[src/rtl/ex_pkg.sv]
// Shared codes and types for the execute stage, its EX/MEM register and the iterative multiplier.
package ex_pkg;

   localparam int EX_DATA_W = 32;

   typedef enum logic [1:0] {
      ALU_ADD   = 2'b00,
      ALU_SUB   = 2'b01,
      ALU_RTYPE = 2'b10,
      ALU_OR    = 2'b11
   } alu_op_e;

   typedef enum logic [5:0] {
      FN_ADD = 6'b100000,
      FN_SUB = 6'b100010,
      FN_AND = 6'b100100,
      FN_OR  = 6'b100101,
      FN_MUL = 6'b011000
   } funct_e;

   typedef enum logic [1:0] {
      FWD_IDEX = 2'b00,
      FWD_WB   = 2'b01,
      FWD_MEM  = 2'b10,
      FWD_RSVD = 2'b11
   } fwd_sel_e;

   typedef enum logic [1:0] {
      ST_IDLE,
      ST_MUL,
      ST_DONE
   } ex_state_e;

endpackage

[src/rtl/ex_mem_stage_if.sv]
// ID/EX-side inputs and EX/MEM-side outputs of the execute stage, bundled as one bus.
interface ex_mem_stage_if
   import ex_pkg::*;
#(
   parameter int DATA_W = EX_DATA_W
);
   logic              flush_i;
   logic              valid_i;
   logic [1:0]        WB_i;
   logic [1:0]        M_i;
   logic              ALUSrc_i;
   logic [1:0]        ALUOp_i;
   logic              RegDst_i;
   logic [DATA_W-1:0] RSdata_i;
   logic [DATA_W-1:0] RTdata_i;
   logic [DATA_W-1:0] imm_i;
   logic [4:0]        RTaddr_i;
   logic [4:0]        RDaddr_i;
   logic [1:0]        fwdA_i;
   logic [1:0]        fwdB_i;
   logic [DATA_W-1:0] memFwd_i;
   logic [DATA_W-1:0] wbFwd_i;
   logic              stall_o;
   logic              valid_o;
   logic [1:0]        WB_o;
   logic [1:0]        M_o;
   logic [DATA_W-1:0] ALUres_o;
   logic [DATA_W-1:0] wdata_o;
   logic [4:0]        dst_o;

   modport master (
      output flush_i, valid_i, WB_i, M_i, ALUSrc_i, ALUOp_i, RegDst_i,
             RSdata_i, RTdata_i, imm_i, RTaddr_i, RDaddr_i,
             fwdA_i, fwdB_i, memFwd_i, wbFwd_i,
      input  stall_o, valid_o, WB_o, M_o, ALUres_o, wdata_o, dst_o
   );

   modport slave (
      input  flush_i, valid_i, WB_i, M_i, ALUSrc_i, ALUOp_i, RegDst_i,
             RSdata_i, RTdata_i, imm_i, RTaddr_i, RDaddr_i,
             fwdA_i, fwdB_i, memFwd_i, wbFwd_i,
      output stall_o, valid_o, WB_o, M_o, ALUres_o, wdata_o, dst_o
   );

endinterface

[src/rtl/ex_mul_iter.sv]
// Shift-add iterative multiplier: one multiplier bit per cycle, keeps the low DATA_W product bits.
module ex_mul_iter #(
   parameter int DATA_W  = 32,
   parameter int MUL_CYC = DATA_W
) (
   input  logic              clk_i,
   input  logic              rst_n_i,
   input  logic              start_i,
   input  logic              abort_i,
   input  logic [DATA_W-1:0] a_i,
   input  logic [DATA_W-1:0] b_i,
   output logic              done_o,
   output logic [DATA_W-1:0] product_o
);

   localparam int              CNT_W    = (MUL_CYC > 1) ? $clog2(MUL_CYC) : 1;
   localparam logic [CNT_W-1:0] CNT_LAST = CNT_W'(MUL_CYC - 1);

   logic              busy_q, busy_d;
   logic [CNT_W-1:0]  cnt_q, cnt_d;
   logic [DATA_W-1:0] mcand_q, mcand_d;
   logic [DATA_W-1:0] mplier_q, mplier_d;
   logic [DATA_W-1:0] acc_q, acc_d;

   // High during the final iteration; the accumulator holds the product on the next cycle.
   assign done_o    = busy_q && (cnt_q == CNT_LAST);
   assign product_o = acc_q;

   // NOTE: combinational blocks use blocking (=) with every output defaulted first, so no latch is inferred.
   always_comb begin
      busy_d   = busy_q;
      cnt_d    = cnt_q;
      mcand_d  = mcand_q;
      mplier_d = mplier_q;
      acc_d    = acc_q;
      if (abort_i) begin
         busy_d = 1'b0;
      end else if (start_i) begin
         busy_d   = 1'b1;
         cnt_d    = '0;
         mcand_d  = a_i;
         mplier_d = b_i;
         acc_d    = '0;
      end else if (busy_q) begin
         if (mplier_q[0]) acc_d = acc_q + mcand_q;
         mcand_d  = mcand_q << 1;
         mplier_d = mplier_q >> 1;
         cnt_d    = cnt_q + 1'b1;
         if (done_o) busy_d = 1'b0;
      end
   end

   // NOTE: state flops use non-blocking (<=) and take the asynchronous reset.
   always_ff @(posedge clk_i or negedge rst_n_i) begin
      if (!rst_n_i) begin
         busy_q <= 1'b0;
         cnt_q  <= '0;
      end else begin
         busy_q <= busy_d;
         cnt_q  <= cnt_d;
      end
   end

   // NOTE: operand and accumulator flops carry no reset; start always loads them before they are read.
   always_ff @(posedge clk_i) begin
      mcand_q  <= mcand_d;
      mplier_q <= mplier_d;
      acc_q    <= acc_d;
   end

endmodule

[src/rtl/ex_mem_stage.sv]
// Execute stage (forwarding muxes, ALU) plus the EX/MEM pipeline register.
// Define EX_MUL_EN to add the iterative multiplier (funct 011000) and its stall FSM.
module ex_mem_stage
   import ex_pkg::*;
#(
   parameter int DATA_W = EX_DATA_W
`ifdef EX_MUL_EN
   ,
   parameter int MUL_CYC = DATA_W
`endif
) (
   input  logic          clk_i,
   input  logic          rst_n_i,
   ex_mem_stage_if.slave bus
);

   logic [DATA_W-1:0] op_a, fwd_b, op_b, alu_res;
   logic              funct_ok, stall;

   logic              valid_q, valid_d;
   logic [1:0]        wb_q, wb_d;
   logic [1:0]        m_q, m_d;
   logic [DATA_W-1:0] res_q, res_d;
   logic [DATA_W-1:0] wdata_q, wdata_d;
   logic [4:0]        dst_q, dst_d;

`ifdef EX_MUL_EN
   logic [DATA_W-1:0] mul_prod;
   logic              is_mul, mul_start, mul_done;
   ex_state_e         state_q, state_d;
`endif

   // Reserved select 11 falls back to the ID/EX operand.
   always_comb begin
      case (fwd_sel_e'(bus.fwdA_i))
         FWD_MEM: op_a = bus.memFwd_i;
         FWD_WB:  op_a = bus.wbFwd_i;
         default: op_a = bus.RSdata_i;
      endcase
      case (fwd_sel_e'(bus.fwdB_i))
         FWD_MEM: fwd_b = bus.memFwd_i;
         FWD_WB:  fwd_b = bus.wbFwd_i;
         default: fwd_b = bus.RTdata_i;
      endcase
      op_b = bus.ALUSrc_i ? bus.imm_i : fwd_b;
   end

   always_comb begin
      alu_res  = '0;
      funct_ok = 1'b1;
`ifdef EX_MUL_EN
      is_mul   = 1'b0;
`endif
      case (alu_op_e'(bus.ALUOp_i))
         ALU_ADD: alu_res = op_a + op_b;
         ALU_SUB: alu_res = op_a - op_b;
         ALU_OR:  alu_res = op_a | op_b;
         default: begin
            case (bus.imm_i[5:0])
               FN_ADD: alu_res = op_a + op_b;
               FN_SUB: alu_res = op_a - op_b;
               FN_AND: alu_res = op_a & op_b;
               FN_OR:  alu_res = op_a | op_b;
`ifdef EX_MUL_EN
               FN_MUL: begin
                  alu_res = mul_prod;
                  is_mul  = 1'b1;
               end
`endif
               default: funct_ok = 1'b0;
            endcase
         end
      endcase
   end

`ifdef EX_MUL_EN
   // Stall starts combinationally on detect; flush always returns to IDLE with stall low.
   always_comb begin
      state_d   = state_q;
      mul_start = 1'b0;
      stall     = 1'b0;
      if (!bus.flush_i) begin
         case (state_q)
            ST_IDLE: begin
               if (rst_n_i && bus.valid_i && is_mul) begin
                  mul_start = 1'b1;
                  stall     = 1'b1;
                  state_d   = ST_MUL;
               end
            end
            ST_MUL: begin
               stall = 1'b1;
               if (mul_done) state_d = ST_DONE;
            end
            default: state_d = ST_IDLE;
         endcase
      end else begin
         state_d = ST_IDLE;
      end
   end

   always_ff @(posedge clk_i or negedge rst_n_i) begin
      if (!rst_n_i) state_q <= ST_IDLE;
      else          state_q <= state_d;
   end

   ex_mul_iter #(
      .DATA_W  (DATA_W),
      .MUL_CYC (MUL_CYC)
   ) u_mul (
      .clk_i     (clk_i),
      .rst_n_i   (rst_n_i),
      .start_i   (mul_start),
      .abort_i   (bus.flush_i),
      .a_i       (op_a),
      .b_i       (op_b),
      .done_o    (mul_done),
      .product_o (mul_prod)
   );
`else
   assign stall = 1'b0;
`endif

   // Flush, stall and empty slots all load an all-zero bubble.
   always_comb begin
      valid_d = 1'b0;
      wb_d    = '0;
      m_d     = '0;
      res_d   = '0;
      wdata_d = '0;
      dst_d   = '0;
      if (!bus.flush_i && !stall && bus.valid_i) begin
         valid_d = 1'b1;
         wb_d    = funct_ok ? bus.WB_i : 2'b00;
         m_d     = bus.M_i;
         res_d   = alu_res;
         wdata_d = fwd_b;
         dst_d   = bus.RegDst_i ? bus.RDaddr_i : bus.RTaddr_i;
      end
   end

   always_ff @(posedge clk_i or negedge rst_n_i) begin
      if (!rst_n_i) begin
         valid_q <= 1'b0;
         wb_q    <= '0;
         m_q     <= '0;
         res_q   <= '0;
         wdata_q <= '0;
         dst_q   <= '0;
      end else begin
         valid_q <= valid_d;
         wb_q    <= wb_d;
         m_q     <= m_d;
         res_q   <= res_d;
         wdata_q <= wdata_d;
         dst_q   <= dst_d;
      end
   end

   assign bus.stall_o  = stall;
   assign bus.valid_o  = valid_q;
   assign bus.WB_o     = wb_q;
   assign bus.M_o      = m_q;
   assign bus.ALUres_o = res_q;
   assign bus.wdata_o  = wdata_q;
   assign bus.dst_o    = dst_q;

endmodule

[src/flat_wrapper.sv]
// flat-port wrapper written by rule: the top's interface ports become plain ports
module ex_mem_stage_flat import ex_pkg::*;
#(
   parameter int DATA_W = EX_DATA_W

)
  (clk_i, rst_n_i, bus_flush_i, bus_valid_i, bus_WB_i, bus_M_i, bus_ALUSrc_i, bus_ALUOp_i, bus_RegDst_i, bus_RSdata_i, bus_RTdata_i, bus_imm_i, bus_RTaddr_i, bus_RDaddr_i, bus_fwdA_i, bus_fwdB_i, bus_memFwd_i, bus_wbFwd_i, bus_stall_o, bus_valid_o, bus_WB_o, bus_M_o, bus_ALUres_o, bus_wdata_o, bus_dst_o);
  ex_mem_stage_if #(.DATA_W(DATA_W)) bus_i ();
  input  logic clk_i;
  input  logic rst_n_i;
  input wire logic [$bits(bus_i.flush_i)-1:0] bus_flush_i;
  input wire logic [$bits(bus_i.valid_i)-1:0] bus_valid_i;
  input wire logic [$bits(bus_i.WB_i)-1:0] bus_WB_i;
  input wire logic [$bits(bus_i.M_i)-1:0] bus_M_i;
  input wire logic [$bits(bus_i.ALUSrc_i)-1:0] bus_ALUSrc_i;
  input wire logic [$bits(bus_i.ALUOp_i)-1:0] bus_ALUOp_i;
  input wire logic [$bits(bus_i.RegDst_i)-1:0] bus_RegDst_i;
  input wire logic [$bits(bus_i.RSdata_i)-1:0] bus_RSdata_i;
  input wire logic [$bits(bus_i.RTdata_i)-1:0] bus_RTdata_i;
  input wire logic [$bits(bus_i.imm_i)-1:0] bus_imm_i;
  input wire logic [$bits(bus_i.RTaddr_i)-1:0] bus_RTaddr_i;
  input wire logic [$bits(bus_i.RDaddr_i)-1:0] bus_RDaddr_i;
  input wire logic [$bits(bus_i.fwdA_i)-1:0] bus_fwdA_i;
  input wire logic [$bits(bus_i.fwdB_i)-1:0] bus_fwdB_i;
  input wire logic [$bits(bus_i.memFwd_i)-1:0] bus_memFwd_i;
  input wire logic [$bits(bus_i.wbFwd_i)-1:0] bus_wbFwd_i;
  output wire logic [$bits(bus_i.stall_o)-1:0] bus_stall_o;
  output wire logic [$bits(bus_i.valid_o)-1:0] bus_valid_o;
  output wire logic [$bits(bus_i.WB_o)-1:0] bus_WB_o;
  output wire logic [$bits(bus_i.M_o)-1:0] bus_M_o;
  output wire logic [$bits(bus_i.ALUres_o)-1:0] bus_ALUres_o;
  output wire logic [$bits(bus_i.wdata_o)-1:0] bus_wdata_o;
  output wire logic [$bits(bus_i.dst_o)-1:0] bus_dst_o;
  assign bus_i.flush_i = bus_flush_i;
  assign bus_i.valid_i = bus_valid_i;
  assign bus_i.WB_i = bus_WB_i;
  assign bus_i.M_i = bus_M_i;
  assign bus_i.ALUSrc_i = bus_ALUSrc_i;
  assign bus_i.ALUOp_i = bus_ALUOp_i;
  assign bus_i.RegDst_i = bus_RegDst_i;
  assign bus_i.RSdata_i = bus_RSdata_i;
  assign bus_i.RTdata_i = bus_RTdata_i;
  assign bus_i.imm_i = bus_imm_i;
  assign bus_i.RTaddr_i = bus_RTaddr_i;
  assign bus_i.RDaddr_i = bus_RDaddr_i;
  assign bus_i.fwdA_i = bus_fwdA_i;
  assign bus_i.fwdB_i = bus_fwdB_i;
  assign bus_i.memFwd_i = bus_memFwd_i;
  assign bus_i.wbFwd_i = bus_wbFwd_i;
  assign bus_stall_o = bus_i.stall_o;
  assign bus_valid_o = bus_i.valid_o;
  assign bus_WB_o = bus_i.WB_o;
  assign bus_M_o = bus_i.M_o;
  assign bus_ALUres_o = bus_i.ALUres_o;
  assign bus_wdata_o = bus_i.wdata_o;
  assign bus_dst_o = bus_i.dst_o;
  ex_mem_stage #(.DATA_W(DATA_W)) u_core (.clk_i(clk_i), .rst_n_i(rst_n_i), .bus(bus_i));
endmodule
[config.mk]
export PLATFORM = asap7
export DESIGN_NAME = ex_mem_stage_flat
export DESIGN_NICKNAME = d
export VERILOG_FILES = /design/src/rtl/ex_pkg.sv /design/src/rtl/ex_mem_stage_if.sv /design/src/rtl/ex_mul_iter.sv /design/src/rtl/ex_mem_stage.sv /design/src/flat_wrapper.sv
export SDC_FILE = /design/constraint.sdc
export NUM_CORES = 1
export LEC_CHECK = 0
export BUFFER_PORTS_ARGS = -buffer_cell BUFx4_ASAP7_75t_R
export CORE_ASPECT_RATIO = 0.7
export CORE_MARGIN = 0.75
export CORE_UTILIZATION = 25
export CORNER = TC
export CTS_CLUSTER_SIZE = 14
export DETAILED_ROUTE_END_ITERATION = 8
export SLEW_MARGIN = 15
export SYNTH_ARGS = -nofsm -noshare
export SYNTH_HDL_FRONTEND = slang
export SYNTH_SLANG_ARGS = --single-unit
[constraint.sdc]
# times in ps, capacitances in fF
create_clock -name clk_i -period 570 [get_ports clk_i]
set_input_delay 28.5 -clock clk_i [delete_from_list [all_inputs] [get_ports clk_i]]
set_output_delay 28.5 -clock clk_i [all_outputs]
set_load 2 [all_outputs]
[asap7_excerpts/config.mk]
# From asap7/config.mk (excerpt)
# The design's config.mk overrides what is set with ?=.
export DONT_USE_CELLS          = *x1p*_ASAP7* *xp*_ASAP7*
export DONT_USE_CELLS          += SDF* ICG*
export IO_PLACER_H             ?= M4
export IO_PLACER_V             ?= M5
export MIN_ROUTING_LAYER       ?= M2
export MIN_CLK_ROUTING_LAYER   ?= M4
export MAX_ROUTING_LAYER       ?= M7
[asap7_excerpts/tech.lef]
# From asap7/lef/asap7_tech_1x_201209.lef (excerpt)
LAYER M1
  TYPE ROUTING ;
  DIRECTION VERTICAL ;
  PITCH 0.036 ;
  WIDTH 0.018 ;
END M1
LAYER M2
  TYPE ROUTING ;
  DIRECTION HORIZONTAL ;
  WIDTH 0.018 ;
  PITCH 0.045 0.036 ;
END M2
LAYER M3
  TYPE ROUTING ;
  DIRECTION VERTICAL ;
  PITCH 0.036 ;
  WIDTH 0.018 ;
END M3
LAYER M4
  TYPE ROUTING ;
  DIRECTION HORIZONTAL ;
  PITCH 0.048 ;
  WIDTH 0.024 ;
END M4
LAYER M5
  TYPE ROUTING ;
  DIRECTION VERTICAL ;
  PITCH 0.048 ;
  WIDTH 0.024 ;
END M5
LAYER M6
  TYPE ROUTING ;
  DIRECTION HORIZONTAL ;
  PITCH 0.064 ;
  WIDTH 0.032 ;
END M6
LAYER M7
  TYPE ROUTING ;
  DIRECTION VERTICAL ;
  PITCH 0.064 ;
  WIDTH 0.032 ;
  TYPE ROUTING ;
  DIRECTION VERTICAL ;
END M7
# From asap7/lef/asap7sc7p5t_28_R_1x_220121a.lef (excerpt)
SITE asap7sc7p5t
  CLASS CORE ;
  SIZE 0.054 BY 0.270 ;
END asap7sc7p5t
[asap7_excerpts/setRC.tcl]
# From asap7/setRC.tcl (excerpt)
# Resistance in kohm and capacitance in fF, per um of wire. Final timing uses extracted values instead.
set_layer_rc -layer M2 -resistance 4.62311E-02 -capacitance 1.84542E-01
set_layer_rc -layer M3 -resistance 3.63251E-02 -capacitance 1.53955E-01
set_layer_rc -layer M4 -resistance 2.03083E-02 -capacitance 1.89434E-01
set_layer_rc -layer M5 -resistance 1.93005E-02 -capacitance 1.71593E-01
set_layer_rc -layer M6 -resistance 1.18619E-02 -capacitance 1.76146E-01
set_layer_rc -layer M7 -resistance 1.25311E-02 -capacitance 1.47030E-01
set_wire_rc -signal -resistance 3.23151E-02 -capacitance 1.73323E-01
set_wire_rc -clock -resistance 5.13971E-02 -capacitance 1.44549E-01
[asap7_excerpts/cells.lib]
/* Excerpt of the cell library that the flow read, with its values unchanged. It holds, for a
   selection of cell families, the type with the most total area after synthesis of run 1. Some
   cells of the worst setup path after layout of run 1 are included. Some of that path's arcs have
   their delay table, in full. Where several tables fit an arc's edges, the slowest sets its delay;
   tables that set no delay on this path are left out. The other tables are samples, cut to their
   first index points. All files have the units and conditions of the first. Other cells, attributes
   and tables are omitted. */
/* asap7/lib/NLDM/asap7sc7p5t_AO_RVT_TT_nldm_211120.lib.gz */
library (asap7sc7p5t_AO_RVT_TT_nldm_211120) {
  delay_model : table_lookup;
  capacitive_load_unit (1,ff);
  leakage_power_unit : "1pW";
  time_unit : "1ps";
  voltage_unit : "1V";
  nom_temperature : 25;
  nom_voltage : 0.7;
  operating_conditions (PVT_0P7V_25C) {
    process : 1;
    temperature : 25;
    voltage : 0.7;
  }
  lu_table_template (delay_template_7x7_x1) {
    variable_1 : input_net_transition;
    variable_2 : total_output_net_capacitance;
  }
  cell (AO21x1_ASAP7_75t_R) {
    area : 0.08748;
    leakage_power () {
      value : 121.333;
    }
    pin (Y) {
      direction : output;
      function : "(A1 * A2) + (B)";
      max_capacitance : 46.08;
    }
    pin (A1) {
      direction : input;
      capacitance : 0.556025;
    }
    pin (A2) {
      direction : input;
      capacitance : 0.57002;
    }
    pin (B) {
      direction : input;
      capacitance : 0.570737;
    }
  }
  cell (AOI221x1_ASAP7_75t_R) {
    area : 0.20412;
    pin (Y) {
      direction : output;
      function : "(!A1 * !B1 * !C) + (!A1 * !B2 * !C) + (!A2 * !B1 * !C) + (!A2 * !B2 * !C)";
      max_capacitance : 46.08;
      timing () {
        related_pin : "C";
        timing_sense : negative_unate;
        timing_type : combinational;
        when : "(A1 * !A2 * B1 * !B2)";
        cell_rise (delay_template_7x7_x1) {
          index_1 ("5, 10, 20, 40, 80, 160, 320");
          index_2 ("0.72, 1.44, 2.88, 5.76, 11.52, 23.04, 46.08");
          values ( \
            "12.5464, 16.8114, 25.219, 41.8632, 75.1432, 141.64, 274.608", \
            "13.8615, 18.1556, 26.5795, 43.2508, 76.5586, 142.99, 275.928", \
            "16.8698, 21.1048, 29.4143, 46.2969, 79.5048, 145.958, 278.784", \
            "21.4078, 26.682, 35.8034, 52.5599, 85.8069, 152.369, 285.122", \
            "27.1031, 34.0933, 46.0855, 64.9328, 98.0815, 164.162, 297.181", \
            "34.0366, 43.3223, 59.2175, 83.7297, 123, 188.711, 322.268", \
            "41.8675, 54.2952, 75.1662, 108.242, 159.337, 238.98, 371.789" \
          );
        }
      }
    }
    pin (A1) {
      direction : input;
      capacitance : 0.882277;
    }
    pin (A2) {
      direction : input;
      capacitance : 0.835462;
    }
    pin (B1) {
      direction : input;
      capacitance : 0.88196;
    }
    pin (B2) {
      direction : input;
      capacitance : 0.841105;
    }
    pin (C) {
      direction : input;
      capacitance : 0.869254;
    }
  }
}
/* asap7/lib/NLDM/asap7sc7p5t_OA_RVT_TT_nldm_211120.lib.gz */
library (asap7sc7p5t_OA_RVT_TT_nldm_211120) {
  cell (OA211x2_ASAP7_75t_R) {
    area : 0.11664;
    leakage_power () {
      value : 158.446;
    }
    pin (Y) {
      direction : output;
      function : "(A1 * B * C) + (A2 * B * C)";
      max_capacitance : 92.16;
    }
    pin (A1) {
      direction : input;
      capacitance : 0.488092;
    }
    pin (A2) {
      direction : input;
      capacitance : 0.516908;
    }
    pin (B) {
      direction : input;
      capacitance : 0.393812;
    }
    pin (C) {
      direction : input;
      capacitance : 0.404454;
    }
  }
}
/* asap7/lib/NLDM/asap7sc7p5t_SEQ_RVT_TT_nldm_220123.lib */
library (asap7sc7p5t_SEQ_RVT_TT_nldm_220123) {
  power_lut_template (passive_power_template_7x1) {
    variable_1 : input_transition_time;
  }
  cell (DFFASRHQNx1_ASAP7_75t_R) {
    area : 0.37908;
    leakage_power () {
      value : 288.555;
    }
    pin (QN) {
      direction : output;
      function : "IQN";
      max_capacitance : 46.08;
    }
    pin (CLK) {
      direction : input;
      capacitance : 0.462899;
      internal_power () {
        when : "(!D * !RESETN * !SETN * !QN)";
        rise_power (passive_power_template_7x1) {
          index_1 ("5, 10");
          values ( \
            "0.267014, 0.264108" \
          );
        }
      }
    }
    pin (D) {
      direction : input;
      capacitance : 0.561679;
    }
    pin (RESETN) {
      direction : input;
      capacitance : 0.73979;
    }
    pin (SETN) {
      direction : input;
      capacitance : 1.07945;
    }
    ff (IQN,IQNN) {
      clear : "!SETN";
      clocked_on : "CLK";
      next_state : "!D";
      preset : "!RESETN";
    }
  }
}
/* asap7/lib/NLDM/asap7sc7p5t_SIMPLE_RVT_TT_nldm_211120.lib.gz */
library (asap7sc7p5t_SIMPLE_RVT_TT_nldm_211120) {
  lu_table_template (delay_template_7x7_x1) {
    variable_1 : input_net_transition;
    variable_2 : total_output_net_capacitance;
  }
  cell (AND2x2_ASAP7_75t_R) {
    area : 0.08748;
    leakage_power () {
      value : 149.786;
    }
    pin (Y) {
      direction : output;
      function : "(A * B)";
      max_capacitance : 92.16;
      timing () {
        related_pin : "B";
        timing_sense : positive_unate;
        timing_type : combinational;
        cell_rise (delay_template_7x7_x1) {
          index_1 ("5, 10, 20, 40, 80, 160, 320");
          index_2 ("1.44, 2.88, 5.76, 11.52, 23.04, 46.08, 92.16");
          values ( \
            "19.3874, 22.9997, 29.2926, 41.028, 63.9819, 109.645, 200.823", \
            "21.042, 24.6474, 30.9179, 42.684, 65.5665, 111.298, 202.421", \
            "24.0901, 27.6689, 33.958, 45.7099, 68.6626, 114.338, 205.529", \
            "29.1856, 32.8519, 39.2134, 50.9233, 73.883, 119.549, 210.757", \
            "35.9253, 39.6315, 46.0417, 57.8838, 80.9535, 126.654, 217.862", \
            "44.7857, 48.6958, 55.1477, 66.9493, 90.0904, 136.087, 227.247", \
            "55.5272, 59.9823, 66.7524, 78.5316, 101.355, 147.208, 238.648" \
          );
        }
      }
    }
    pin (A) {
      direction : input;
      capacitance : 0.483326;
    }
    pin (B) {
      direction : input;
      capacitance : 0.526322;
    }
  }
  cell (NAND2x1_ASAP7_75t_R) {
    area : 0.08748;
    leakage_power () {
      value : 91.2355;
    }
    pin (Y) {
      direction : output;
      function : "(!A) + (!B)";
      max_capacitance : 46.08;
    }
    pin (A) {
      direction : input;
      capacitance : 0.990183;
    }
    pin (B) {
      direction : input;
      capacitance : 0.990331;
    }
  }
}
# Cells and area after synthesis of run 1, for the excerpt's cell types
# synth_cell_usage
cell_type	n	total_area_um2
DFFASRHQNx1	74	28.052
OA211x2	117	13.647
AO21x1	133	11.635
AND2x2	127	11.110
NAND2x1	127	11.110
AOI221x1	23	4.695
other types (38)	849	84.637
total	1450	164.885

# Slew, load and delay along the final worst setup path of run 1
# With extracted wires. A load is pins plus wire; the timer also models wire resistance, so a delay can differ from the table's value at that load.
# layout_path_start
path_kind	in2reg
input_arrival_ps	28.5
# layout_path_arcs
cell_type	arc	edge_in_out	input_wire_delay_ps	input_slew_ps	fanout	output_load_fF	cell_delay_ps	out_arrival_ps
BUFx2	A -> Y	rise -> rise	0.0	0.1	1	0.60	13.4	41.9
BUFx4	A -> Y	rise -> rise	0.0	7.1	9	8.52	30.5	72.5
NOR2x2	A -> Y	rise -> fall	2.2	28.0	22	14.86	34.5	109.2
OA211x2	C -> Y	fall -> fall	1.2	64.5	1	1.00	57.3	167.6
AOI221x1	C -> Y	fall -> rise	0.1	14.6	7	6.05	45.7	213.5
AND2x2	B -> Y	rise -> rise	1.2	90.5	3	3.84	42.9	257.5
FAx1	A -> CON	rise -> fall	0.2	24.1	3	2.69	31.1	288.9
INVx1	A -> Y	fall -> rise	0.2	62.8	1	1.17	22.6	311.7
OAI22x1	B2 -> Y	rise -> fall	0.0	25.8	1	0.65	13.1	324.8
OA21x2	A2 -> Y	fall -> fall	0.0	21.8	4	4.23	34.7	359.6
OA211x2	A1 -> Y	fall -> fall	0.7	21.8	2	2.01	37.2	397.5
OAI21x1	A2 -> Y	fall -> rise	0.1	17.5	3	3.03	22.7	420.2
NAND3x1	C -> Y	rise -> fall	0.2	34.3	2	2.79	20.1	440.6
NAND2x1	B -> Y	fall -> rise	0.4	29.7	3	2.79	25.6	466.6
XNOR2x2	B -> Y	rise -> fall	0.2	33.5	1	0.64	38.8	505.6
AO222x2	B2 -> Y	fall -> fall	0.1	9.4	1	0.79	41.5	547.1
OA21x2	A1 -> Y	fall -> fall	0.1	14.9	1	0.63	24.4	571.6
# layout_capture
arrival_time_ps	571.6
required_ps	622.7
setup_slack_ps	51.0

==> results of run 1 <==
==> cells in the final DEF, fill, tap and decap left out, types with 5 or more instances in the layout <==
cell type and instances:
BUFx2 10, AO21x1 133, BUFx6f 11, OA21x2 49
OA31x2 10, OR2x2 23, BUFx8 11, XOR2x2 21
AOI211x1 29, NAND2x1 127, AND2x2 127, AND3x1 22
AO22x1 13, AND4x1 15, BUFx3 29, OR4x1 6
BUFx4 259, AO32x1 7, AOI21x1 32, AO221x1 37
NOR2x1 91, MAJx2 35, TIEHIx1 74, OR3x1 24
AO222x2 11, AOI221x1 23, XNOR2x2 69, OAI21x1 12
OA211x2 117, NAND3x1 5, AO211x2 10, DFFASRHQNx1 74
INVx1 229
==> stage by stage <==
| stage | hold slack (ps) | power (mW) | worst slack [ps] |
|---|---|---|---|
| after floorplan | 7.337 | 0.5512 | 47.60 |
| after global routing | 2.080 | 0.8608 | 38.92 |
| after global placement | 52.66 | 0.6697 | 15.50 |
| final | 5.926 | 0.8273 | 51.04 |
| after detailed placement | 52.88 | 0.6718 | 11.29 |
| after CTS | 1.787 | 0.8302 | 60.90 |
==> power groups by stage <==
stage	clock network [mW]	logic, mW	registers, mW
3_3_place_gp	0	0.553	0.117
2_1_floorplan	0	0.436	0.116
6_report	0.153	0.560	0.114
5_1_grt	0.165	0.581	0.115
3_5_place_dp	0	0.555	0.117
4_1_cts	0.159	0.557	0.115
==> state kept, by name, indices dropped and copies added, names as in the netlist <==
name and flops:
u_core.bus.M_o 2, u_core.bus.wdata_o 32, u_core.bus.dst_o 5, u_core.bus.valid_o 1, u_core.bus.ALUres_o 32, u_core.bus.WB_o 2
==> area by class of cell <==
cell class,instances,area [um^2],share of cell area
timing repair buffer,309,31.30,0.1552
sequential,74,28.05,0.1391
clock buffer,14,2.537,0.01258
inverter,230,10.07,0.04995
tie,75,3.281,0.01626
clock inverter,2,0.1604,0.0007951
multi-input combinational,1066,120.5,0.5975
tap,198,5.774,0.02863
==> logic make-up after synthesis <==
| kind of cell | after synthesis |
|---|---|
| flops | 74 |
| fa+ha+maj | 37 |
| compound gates | 490 |
| simple gates | 448 |
| other cells | 2 |
| xor+xnor | 91 |
| buf+inv | 308 |
==> layer usage <==
metal  GRT usage  wire length (um)
M2        0.2125              2217
M3        0.1558              2346
M5       0.02007               165
M6             0                 0
M7             0                 0
M4       0.03484               670
==> final timing paths <==
| check | cells after the start | startpoint | end |
|---|---|---|---|
| max | 17 | bus_fwdB_i[1] | u_core.bus.ALUres_o[16] |
| min | 2 | bus_valid_i | u_core.bus.ALUres_o[30] |
| max in group asynchronous | 4 | rst_n_i | u_core.bus.ALUres_o[20] |
| min in group asynchronous | 3 | rst_n_i | u_core.bus.wdata_o[6] |
==> impl_metrics.env, run 1 <==
export IMPL_outcome="complete, no violations"
export IMPL_ys_flop_type="DFFASRHQNx1"
export IMPL_ir_drop_v=0.001434
export IMPL_synth_seq_cells=74
export IMPL_clkTransAtPathRegs_ps=18
export IMPL_design_area_um2=201.7
export IMPL_synthAdderAreaFrac=0.03033
export IMPL_dpl_hpwl_um=4489
export IMPL_yosys_area_share_xor_xnor=0.08860
export IMPL_drv_cap=0
export IMPL_yosysTopAreaCellShare=0.1701
export IMPL_clkPwrFrac=0.186
export IMPL_ys_top_cells_by_area="DFFASRHQNx1 17%, OA211x2 8.3%, AO21x1 7.1%"
export IMPL_post_cts_resized=0
export IMPL_grt_pass1_vias=13590
export IMPL_wirelength_um=5400
export IMPL_slowest_stage="OA211x2"
export IMPL_design_core_area_um2=654.2
export IMPL_cp_start_kind="primary input"
export IMPL_rows=79
export IMPL_io_pins=261
export IMPL_cts_tree="built"
export IMPL_wire_per_inst_um=2.744
export IMPL_synth_comb_area_leader="compound AO/OA/AOI/OAI gates"
export IMPL_final_core_util=0.3083
export IMPL_critPathCaptureType="flop"
export IMPL_overflow=0
export IMPL_swShare=0.4168
export IMPL_timing_setup_tns_ps=0
export IMPL_die_w_um=32.20
export IMPL_ys_types=44
export IMPL_hp_class="in -> reg"
export IMPL_critical_path_class="in -> reg"
export IMPL_fill_cells=3076
export IMPL_slowest_delay_ps=57
export IMPL_async_flop_share=1.000
export IMPL_critPathArrivalTime_ps=572
export IMPL_drt_first_pass_iters=4
export IMPL_p_sw_mw=0.3448
export IMPL_leakagePower_nw=152.0
export IMPL_final_max_slew_violation_count=0
export IMPL_synth_seq_area_share=0.1701
export IMPL_instances_no_fill=1968
export IMPL_fin_crit_ps=519.0
export IMPL_power_internal_mw=0.4823
export IMPL_max_slew_worst_pin_slew_ps=183.2
export IMPL_nNetsFinal=1953
export IMPL_synth_cells=1450
export IMPL_synth_compound_area_frac=0.3678
export IMPL_slew_headroom=0.4275
export IMPL_n_antenna_cell=0
export IMPL_fmax_ghz=1.927
export IMPL_first_iter_violations=402
export IMPL_die_y_um=22.99
export IMPL_dpl_instance_area_um2=198.1
export IMPL_drc=0
export IMPL_power_frac_comb=0.676
export IMPL_powerDensity_mw_per_mm2=4102
export IMPL_num_vias=15030
export IMPL_final_setup_viol_count=0
export IMPL_clockRootBuffer="BUFx8"
export IMPL_hold_buffers=10
export IMPL_htreeDepth=3
export IMPL_yosysMostFrequentCell="INVx1"
export IMPL_place_port_buffers=259
export IMPL_cts_setup_buffers=0
export IMPL_worst_path_max_fanout=22
export IMPL_synth_simple_area_share=0.2441
export IMPL_grt_pass1_wl_um=7838
export IMPL_pwr_share_seq=0.138
export IMPL_clockBufferDepth=2
export IMPL_dpl_cell_count=1941
export IMPL_synth_area_leader_cell="DFFASRHQNx1"
export IMPL_area_growth_pct=22.33
export IMPL_drive_gt1_frac=0.4531
export IMPL_antenna_left=0
export IMPL_path_buf_inv=3
export IMPL_finalCritPeriodShare=0.9105
export IMPL_critical_path_top_delay_family="compound AO/OA/AOI/OAI gates"
export IMPL_synth_common_cells="229 x INVx1, 133 x AO21x1, 127 x AND2x2, 127 x NAND2x1, 117 x OA211x2"
export IMPL_finalHoldViolCount=0
export IMPL_grt_max_degree=46
export IMPL_yosysWarnings=1
export IMPL_cts_made_buffers=9
export IMPL_synth_area_um2=164.9
export IMPL_cp_required_ps=623
export IMPL_dieArea_um2=740.1
export IMPL_viasPerCell=7.637
export IMPL_syn_area_per_cell_um2=0.1137
export IMPL_clkSinkCount=74
export IMPL_crit_path_cell_trace="BUFx2, BUFx4, NOR2x2, OA211x2, AOI221x1, AND2x2, FAx1, INVx1, OAI22x1, OA21x2, OA211x2, OAI21x1, NAND3x1, NAND2x1, XNOR2x2, AO222x2, OA21x2"
export IMPL_rsz0062_at_grt="no"
export IMPL_gr_usage_all_layers=0.08627
export IMPL_gp_congestion=0.5999
export IMPL_initial_core_util=0.2520
(Power assumes the default switching activity.)
==> run 2, diff against run 1 <==
==> constraint.sdc (replaced) <==
# times in ps, capacitances in fF
create_clock -name clk_i -period 570 [get_ports clk_i]
set_input_delay 85.5 -clock clk_i [delete_from_list [all_inputs] [get_ports clk_i]]
set_output_delay 85.5 -clock clk_i [all_outputs]
set_load 2 [all_outputs]
==> run 2 against run 1 <==
  * Cell count up 4.6%
  * Worst setup slack worse by 16 ps
  * Highest routed layer unchanged
  * Global-route usage about the same
  * Critical path type unchanged
  * Combinational power grew 8.6%
  * Clock-buffer cell count rose by 1
  * Largest cell class unchanged
==> impl_metrics.env, run 2 (same netlist as run 1, synthesis figures left out) <==
export IMPL_outcome="complete, no violations"
export IMPL_leakagePower_nw=163.0
export IMPL_worst_path_max_fanout=36
export IMPL_cts_setup_buffers=0
export IMPL_drive_gt1_frac=0.4798
export IMPL_n_antenna_cell=0
export IMPL_hp_class="in -> async"
export IMPL_gp_congestion=0.5838
export IMPL_design_core_area_um2=654.2
export IMPL_wirelength_um=5378
export IMPL_dieArea_um2=740.1
export IMPL_cpMostUsedCell="OA211x2"
export IMPL_die_w_um=32.20
export IMPL_gr_usage_all_layers=0.08644
export IMPL_drt_first_pass_iters=6
export IMPL_hold_buffers=0
export IMPL_fill_cells=3120
export IMPL_num_vias=15390
export IMPL_dpl_instance_area_um2=207.7
export IMPL_final_common_cell="BUFx4"
export IMPL_viasPerCell=7.474
export IMPL_cp_required_ps=622
export IMPL_clkSinkCount=74
export IMPL_slew_headroom=0.3607
export IMPL_post_cts_resized=0
export IMPL_powerDensity_mw_per_mm2=4141
export IMPL_drv_cap=0
export IMPL_critPathCaptureType="flop"
export IMPL_initial_core_util=0.2520
export IMPL_nNetsFinal=2045
export IMPL_first_iter_violations=450
export IMPL_slowest_stage="XNOR2x2"
export IMPL_crit_path_cell_trace="BUFx4, BUFx6f, BUFx10, NAND2x1, OA211x2, OA31x2, XNOR2x2, NOR2x1, AND2x2, INVx1, OR3x1, OA211x2, XNOR2x1, AO222x2, AO32x1"
export IMPL_fmax_ghz=1.869
export IMPL_fin_crit_ps=535.1
export IMPL_htreeDepth=3
export IMPL_wl_m3_um=2347
export IMPL_grt_pass1_wl_um=7929
export IMPL_place_port_buffers=259
export IMPL_drc=0
export IMPL_rows=79
export IMPL_final_core_util=0.3214
export IMPL_final_max_slew_violation_count=0
export IMPL_cts_tree="built"
export IMPL_clkTransAtPathRegs_ps=16
export IMPL_finalCritPeriodShare=0.9388
export IMPL_finalHoldViolCount=0
export IMPL_antenna_left=0
export IMPL_max_slew_worst_pin_slew_ps=204.6
export IMPL_wire_per_inst_um=2.612
export IMPL_final_setup_viol_count=0
export IMPL_slowest_delay_ps=48
export IMPL_grt_max_degree=47
export IMPL_m4WireLength_um=546
export IMPL_overflow=0
export IMPL_rsz0062_at_grt="no"
export IMPL_clockBufferDepth=2
export IMPL_cp_start_kind="primary input"
export IMPL_timing_setup_tns_ps=0
export IMPL_critPathArrivalTime_ps=587
export IMPL_die_y_um=22.99
export IMPL_layout_common_cells="259 x BUFx4, 229 x INVx1, 133 x AO21x1"
export IMPL_grt_pass1_vias=13950
export IMPL_critical_path_class="in -> reg"
export IMPL_io_pins=261
export IMPL_ir_drop_v=0.001739
export IMPL_area_growth_pct=27.52
export IMPL_dpl_hpwl_um=4569
export IMPL_clockRootBuffer="BUFx8"
export IMPL_cts_made_buffers=9
export IMPL_drt_m2_wl_um=2345
export IMPL_design_area_um2=210.3
==> run 2: cell types whose count changed in the layout (fill, tap and decap cells not counted), moves of 2 or more <==
cell    previous run  this run
BUFx8             11         9
BUFx6f            11        16
BUFx10             3         6
BUFx3             29       124
BUFx2             10         2
==> run 2: worst paths after layout <==
kind	depth (start not counted)	slack, ps	startpoint	to
worst min-delay path	1	29	rst_n_i	u_core.bus.wdata_o[6]
worst max-delay path	15	35	bus_fwdB_i[0]	u_core.bus.ALUres_o[29]
min in group clk_i	2	49	bus_M_i[0]	u_core.bus.M_o[0]
max in group asynchronous	2	432	rst_n_i	u_core.bus.WB_o[1]
==> run 2: worst max-delay path: cells and delay by family <==
kind                   cells  cell delay, ps
AO/OA/AOI/OAI              5             174
XOR/XNOR                   2              70
buffers and inverters      4             123
AND/OR/NAND/NOR            4             106
==> run 2: stage by stage <==
| stage | power, mW | instances | hold slack, ps | worst slack, ps |
|---|---|---|---|---|
| floorplan | 0.5515 | 1523 | 64.34 | 2.363 |
| detailed placement | 0.7221 | 2044 | 101.1 | -7.092 |
| finish | 0.8706 | 2059 | 29.18 | 34.91 |
| global placement | 0.7184 | 2044 | 101.2 | -7.547 |
| global route | 0.9056 | 2059 | 25.41 | 38.24 |
| CTS | 0.8733 | 2059 | 30.72 | 59.07 |
==> run 2: final cells by class <==
type / count / area, um^2 / share of cell area
multi-input cells: 1066 / 120.5 / 0.5732
repair buffers: 401 / 40.02 / 0.1903
flip-flops and latches: 74 / 28.05 / 0.1334
inverters: 230 / 10.07 / 0.04792
well taps: 198 / 5.774 / 0.02746
tie cells: 75 / 3.281 / 0.01560
clock buffers: 15 / 2.537 / 0.01207
==> run 2: routing by layer <==
layer,GRT usage,vias to the layer above,share of wire
M7,0,-,0
M1,-,5762,-
M4,0.02744,159,0.10
M6,0,0,0
M2,0.2224,8437,0.44
M3,0.1558,1031,0.44
M5,0.01757,0,0.026
==> run 2: where the power goes <==
group          switching [mW]  total [mW]  internal (mW)
sequential            0.00344       0.114          0.111
clock                  0.0622       0.148         0.0862
combinational           0.286       0.608          0.322
total                   0.352       0.871          0.519
